### src/rtl/pisa_pkg.sv
// Shared PISA types: decoder control word, its field enums and the sequencer state.
package pisa_pkg;

  typedef enum logic [1:0] {
    RegSrcNone   = 2'd0,
    RegSrcAlu    = 2'd1,
    RegSrcMemory = 2'd2,
    RegSrcImm    = 2'd3
  } write_register_src_t;

  typedef enum logic {
    MemSrcNone  = 1'b0,
    MemSrcRsrc1 = 1'b1
  } write_memory_src_t;

  typedef enum logic {
    AddrImm   = 1'b0,
    AddrRsrc2 = 1'b1
  } memory_address_src_t;

  typedef enum logic [1:0] {
    JmpNone = 2'd0,
    JmpImm  = 2'd1,
    JmpRsrc = 2'd2
  } jmp_src_t;

  // Codes 001, 110 and 111 are undefined and evaluate as not taken.
  typedef enum logic [2:0] {
    CondAlways        = 3'b000,
    CondIfZero        = 3'b010,
    CondIfNotZero     = 3'b011,
    CondIfNegative    = 3'b100,
    CondIfNotNegative = 3'b101
  } jump_condition_t;

  typedef struct packed {
    logic                halt;
    write_register_src_t write_register_src;
    write_memory_src_t   write_memory_src;
    memory_address_src_t memory_address_src;
    jmp_src_t            jmp_src;
    jump_condition_t     jump_condition;
  } control_signal_t;

  typedef enum logic [2:0] {
    StFetch,
    StFetchWait,
    StDecode,
    StExecute,
    StMem,
    StMemWait,
    StWriteback,
    StHalted
  } seq_state_t;

  function automatic logic cs_is_store(control_signal_t c);
    return c.write_memory_src != MemSrcNone;
  endfunction

  // A store takes priority if a control word ever requests both.
  function automatic logic cs_is_load(control_signal_t c);
    return (c.write_register_src == RegSrcMemory) && !cs_is_store(c);
  endfunction

endpackage

### src/rtl/jump_cond_eval.sv
// Combinational branch condition evaluation from the Z/N flags.
module jump_cond_eval
  import pisa_pkg::*;
(
  input  jump_condition_t jump_condition,
  input  logic            flag_z,
  input  logic            flag_n,
  output logic            taken
);

  always_comb begin
    taken = 1'b0;
    case (jump_condition)
      CondAlways:        taken = 1'b1;
      CondIfZero:        taken = flag_z;
      CondIfNotZero:     taken = !flag_z;
      CondIfNegative:    taken = flag_n;
      CondIfNotNegative: taken = !flag_n;
      default:           taken = 1'b0;
    endcase
  end

endmodule

### src/rtl/pisa_sequencer.sv
// Multi-cycle PISA sequencer: owns PC/IR/MDR/flags and drives the shared memory port.
module pisa_sequencer
  import pisa_pkg::*;
#(
  parameter int unsigned     XLEN        = 32,
  parameter logic [XLEN-1:0] RESET_PC    = '0,
  parameter int unsigned     INSTR_BYTES = 4
) (
  input  logic            clk,
  input  logic            rst_n,
  input  control_signal_t cs,
  input  logic [XLEN-1:0] alu_result,
  input  logic [XLEN-1:0] data_addr,
  input  logic [XLEN-1:0] store_data,
  input  logic [XLEN-1:0] jump_target,
  output logic            mem_req_valid,
  input  logic            mem_req_ready,
  output logic            mem_req_write,
  output logic [XLEN-1:0] mem_req_addr,
  output logic [XLEN-1:0] mem_req_wdata,
  input  logic            mem_rsp_valid,
  input  logic [XLEN-1:0] mem_rsp_data,
  output logic [XLEN-1:0] pc,
  output logic [XLEN-1:0] ir,
  output logic [XLEN-1:0] mdr,
  output logic            rf_we,
  output logic            flag_z,
  output logic            flag_n,
  output logic            halted
);

  seq_state_t state;
  logic       taken;
  logic       is_store;
  logic       is_load;
  logic       writes_reg;

  // The address source is already resolved into data_addr by the datapath.
  logic unused_addr_src;
  assign unused_addr_src = cs.memory_address_src;

  assign is_store   = cs_is_store(cs);
  assign is_load    = cs_is_load(cs);
  assign writes_reg = cs.write_register_src != RegSrcNone;

  jump_cond_eval u_jump_cond_eval (
    .jump_condition (cs.jump_condition),
    .flag_z         (flag_z),
    .flag_n         (flag_n),
    .taken          (taken)
  );

  // Request fields are decoded from state; address/data are the held datapath values.
  always_comb begin
    mem_req_valid = (state == StFetch) || (state == StMem);
    mem_req_write = (state == StMem) && is_store;
    mem_req_addr  = (state == StMem) ? data_addr : pc;
    mem_req_wdata = mem_req_write ? store_data : '0;
  end

  always_ff @(posedge clk or negedge rst_n) begin
    if (!rst_n) begin
      state  <= StFetch;
      pc     <= RESET_PC;
      ir     <= '0;
      mdr    <= '0;
      flag_z <= 1'b0;
      flag_n <= 1'b0;
      rf_we  <= 1'b0;
      halted <= 1'b0;
    end else begin
      // rf_we is set on entry to WRITEBACK so it is high for exactly that cycle.
      rf_we <= 1'b0;
      unique case (state)
        StFetch: begin
          if (mem_req_ready) state <= StFetchWait;
        end
        StFetchWait: begin
          if (mem_rsp_valid) begin
            ir    <= mem_rsp_data;
            state <= StDecode;
          end
        end
        StDecode: begin
          if (cs.halt) begin
            state  <= StHalted;
            halted <= 1'b1;
          end else begin
            state <= StExecute;
          end
        end
        StExecute: begin
          if (is_store || is_load) begin
            state <= StMem;
          end else begin
            state <= StWriteback;
            rf_we <= writes_reg;
          end
        end
        StMem: begin
          if (mem_req_ready) begin
            if (is_store) begin
              state <= StWriteback;
              rf_we <= writes_reg;
            end else begin
              state <= StMemWait;
            end
          end
        end
        StMemWait: begin
          if (mem_rsp_valid) begin
            mdr   <= mem_rsp_data;
            state <= StWriteback;
            rf_we <= writes_reg;
          end
        end
        StWriteback: begin
          if (cs.write_register_src == RegSrcAlu) begin
            flag_z <= (alu_result == '0);
            flag_n <= alu_result[XLEN-1];
          end
          if ((cs.jmp_src != JmpNone) && taken) pc <= jump_target;
          else                                  pc <= pc + XLEN'(INSTR_BYTES);
          state <= StFetch;
        end
        StHalted: begin
          state <= StHalted;
        end
        default: state <= StFetch;
      endcase
    end
  end

endmodule

### config.mk
export PLATFORM = asap7
export DESIGN_NAME = pisa_sequencer
export DESIGN_NICKNAME = d
export VERILOG_FILES = /design/src/rtl/pisa_pkg.sv /design/src/rtl/jump_cond_eval.sv /design/src/rtl/pisa_sequencer.sv
export SDC_FILE = /design/constraint.sdc
export NUM_CORES = 1
export LEC_CHECK = 0
export ABC_AREA = 1
export BUFFER_PORTS_ARGS = -buffer_cell BUFx4_ASAP7_75t_R
export CORE_UTILIZATION = 25
export CORNER = WC
export DETAILED_ROUTE_END_ITERATION = 12
export GPL_TIMING_DRIVEN = 0
export PLACE_DENSITY_LB_ADDON = 0.12
export SLEW_MARGIN = 40
export SYNTH_ARGS = -nofsm -noshare
export SYNTH_HDL_FRONTEND = slang
export SYNTH_SLANG_ARGS = --single-unit
### constraint.sdc
# times in ps, capacitances in fF
create_clock -name clk -period 840 [get_ports clk]
set_clock_uncertainty 5 [all_clocks]
set_input_delay 84 -clock clk [delete_from_list [all_inputs] [get_ports clk]]
set_output_delay 84 -clock clk [all_outputs]
set_load 1 [all_outputs]
==> flow_summary.json <==
{
  "status": "completed",
  "period_share_pct": 76.55,
  "synthesis.area_sq_um": 100.0,
  "crit_start": "state[2]",
  "synth_warnings": 1,
  "fp-row-count": 73,
  "core_sq_um": 392.7,
  "synth_xor_area_share_pct": 1.618,
  "drive_above_1_share_pct": 38.00,
  "ios": 340,
  "gp_congestion": 0.5525,
  "num_vias": 8810,
  "seq_area_frac_synth_pct": 39.03,
  "grtUsageTotal_pct": 8.291,
  "min_from": "jump_target[19]",
  "grt_max_degree": 43,
  "cts_tree": "done",
  "yosys.area_share.simple_pct": 29.02,
  "grt_pass1_vias": 8561,
  "grt_pass1_wl_mm": 4.907,
  "path_class": "reg -> out",
  "clock_path_buffers": 2,
  "finalCriticalPeriod_ps": 643.0,
  "post-place-ws_ps": 310.5,
  "num-fill-cells": 2087,
  "powerDensity_nw_per_um2": 5582,
  "cap_violations": 0,
  "max_freq_ghz": 1.555,
  "maxSlewHeadroom_pct": 55.98,
  "tns_ps": 0,
  "fin_ws_ps": 197.0,
  "path_clk_slew_ps": 51,
  "start_util_pct": 25.47,
  "synth_comb_area_leader": "simple AND/OR/NAND/NOR gates",
  "die-area_sq_um": 484.1,
  "wl_mm": 3.344,
  "cp_max_fo": 10,
  "cts_max_level": 3,
  "grt_overflow": 0,
  "irDropWorstVdd_uv": 1210,
  "min_path_type": "in -> reg",
  "finalSetupViolCount": 0,
  "p_leak_nw": 1693,
  "cp-start-kind": "register",
  "fin_nets": 1469,
  "ant_nets": 0,
  "clock_sinks": 103,
  "area_delta_synth_final_pct": 49.99,
  "syn-instance-count": 788,
  "synth_adder_area_share_pct": 0,
  "tightest_slew_ps": 140.8,
  "hold_viol": 0,
  "clk_latency_ps": 105,
  "drc": 0,
  "die_w_um": 22.00,
  "first_pass_iters": 4,
  "port_buffers": 337,
  "cp-end-kind": "primary output",
  "synth-seq-cells": 103,
  "dp_hpwl_mm": 2.721,
  "numCtsBuffers": 9,
  "report.final.slew_viol_count": 0,
  "die_y_um": 22.00,
  "rr_startpoint": "state[1]",
  "vias_per_cell": 6.093,
  "ys_types": 35,
  "synth-compound-area-share_pct": 20.51,
  "crit_arrival_ps": 554,
  "wl_per_cell_um": 2.313,
  "rsz0062_at_grt": "no",
  "cts_root_buf": "BUFx4",
  "cp.required_ps": 751,
  "num_antenna_cells": 0,
  "syn_avg_cell_area_sq_um": 0.1269,
  "drtIter0Drc": 153
}
[registers in the layout, indices dropped and copies added (netlist names)]
register	count
flag_n	1
flag_z	1
halted	1
ir	32
mdr	32
pc	32
rf_we	1
state	3
[per-stage QoR]
stage               area (sq um)  power (mW)  util [%]  hold slack, ps  instances
finish                     150.0      0.8375     38.20           10.71       1446
global route               150.0      0.8805     38.20         0.08205       1446
CTS                        146.9      0.8468     37.40         0.04374       1403
detailed placement         144.0      0.7798     36.66           77.98       1375
global placement           143.1      0.7784     36.45           76.70       1373
floorplan                  104.5      0.5589         -           50.75        890
[final timing paths]
| kind | to | depth (start not counted) | slack, ps |
|---|---|---|---|
| max in group asynchronous | ir[9] | 4 | 699 |
| min in group asynchronous | pc[25] | 3 | 13 |
| hold reg to reg | pc[1] | 1 | 77 |
| hold / removal | pc[19] | 3 | 11 |
| setup reg to reg | pc[28] | 8 | 398 |
| setup / recovery | mem_req_addr[27] | 7 | 197 |
[placed cells by master (no fill, tap or decap), drive strengths merged]
cell type	count
BUF	446
NOR2	142
INV	125
DFFASRHQN	103
TIEHI	103
AO21	98
NAND2	74
AND3	72
OAI21	59
AOI21	26
AND2	9
XOR2	9
OR4	8
NAND3	5
OAI22	5
AOI22	4
OR3	2
OA21	2
CKINVDC	2
AOI211	1
AO22	1
NOR3	1
XNOR2	1
OR2	1
AOI221	1
[cell usage after synthesis, drive strengths merged]
library cell	instances	area, sq um
NAND3	5	0.8019
OR4	8	0.8165
NOR2	142	12.77
DFFASRHQN	103	39.05
XOR2	9	1.458
AO21	98	8.573
AO22	1	0.1312
TIEHI	1	0.04374
BUF	42	4.345
AND2	9	0.7873
OAI21	59	6.882
AND3	72	6.415
OR3	2	0.1750
AOI21	26	3.033
AOI22	4	0.5832
NOR3	1	0.2916
AOI211	1	0.1750
OR2	1	0.08748
AOI221	1	0.2041
INV	121	5.438
NAND2	74	6.882
XNOR2	1	0.1604
OAI22	5	0.7290
OA21	2	0.2041
[critical path, stage by stage (launching register included)]
cell,delay (ps)
DFFASRHQNx1,121
INVx1,35
BUFx3,50
AND3x4,52
INVx1,37
BUFx2,60
AO21x1,46
BUFx4,44
[layer usage]
metal	GRT usage (%)	vias up	wire (um)
M7	0	-	0
M6	0	0	0
M5	3.991	0	288
M4	4.461	252	313
M3	15.88	531	1531
M2	16.57	4609	1210
M1	-	3418	-
[where the power goes]
part	leakage (nW)	internal (mW)	total, mW	switching [mW]
Sequential	243	0.195	0.256	0.0601
Clock	26.4	0.0201	0.0646	0.0444
Combinational	1420	0.286	0.517	0.230
[final cells by class]
class / instances / area [sq um] / area share, %
Sequential cell: 103 / 39.05 / 26.02
Tie cell: 103 / 4.505 / 3.003
Multi-Input combinational cell: 521 / 51.16 / 34.10
Clock inverter: 6 / 1.050 / 0.6996
Clock buffer: 10 / 0.9914 / 0.6608
Inverter: 121 / 5.438 / 3.625
Timing Repair Buffer: 394 / 39.25 / 26.16
Buffer: 42 / 4.345 / 2.896
Tap cell: 146 / 4.257 / 2.837
[what timing repair did]
| action | in CTS | in global routing |
|---|---|---|
| resized for setup | 0 | 0 |
| hold buffers | 12 | 43 |
| setup buffers | 0 | 0 |
| endpoints found under the hold margin | 37 | 72 |
[cell families (layout without fill, tap and decap cells)]
| kind of cell | Yosys count | after routing |
|---|---|---|
| and+or+nand+nor | 314 | 314 |
| AOI/OAI and AO/OA | 197 | 197 |
| buffers and inverters | 163 | 573 |
| DFF | 103 | 103 |
| xor gates and xnor gates | 10 | 10 |
| other | 1 | 103 |
Note: power is estimated with default switching activity, not from simulation.
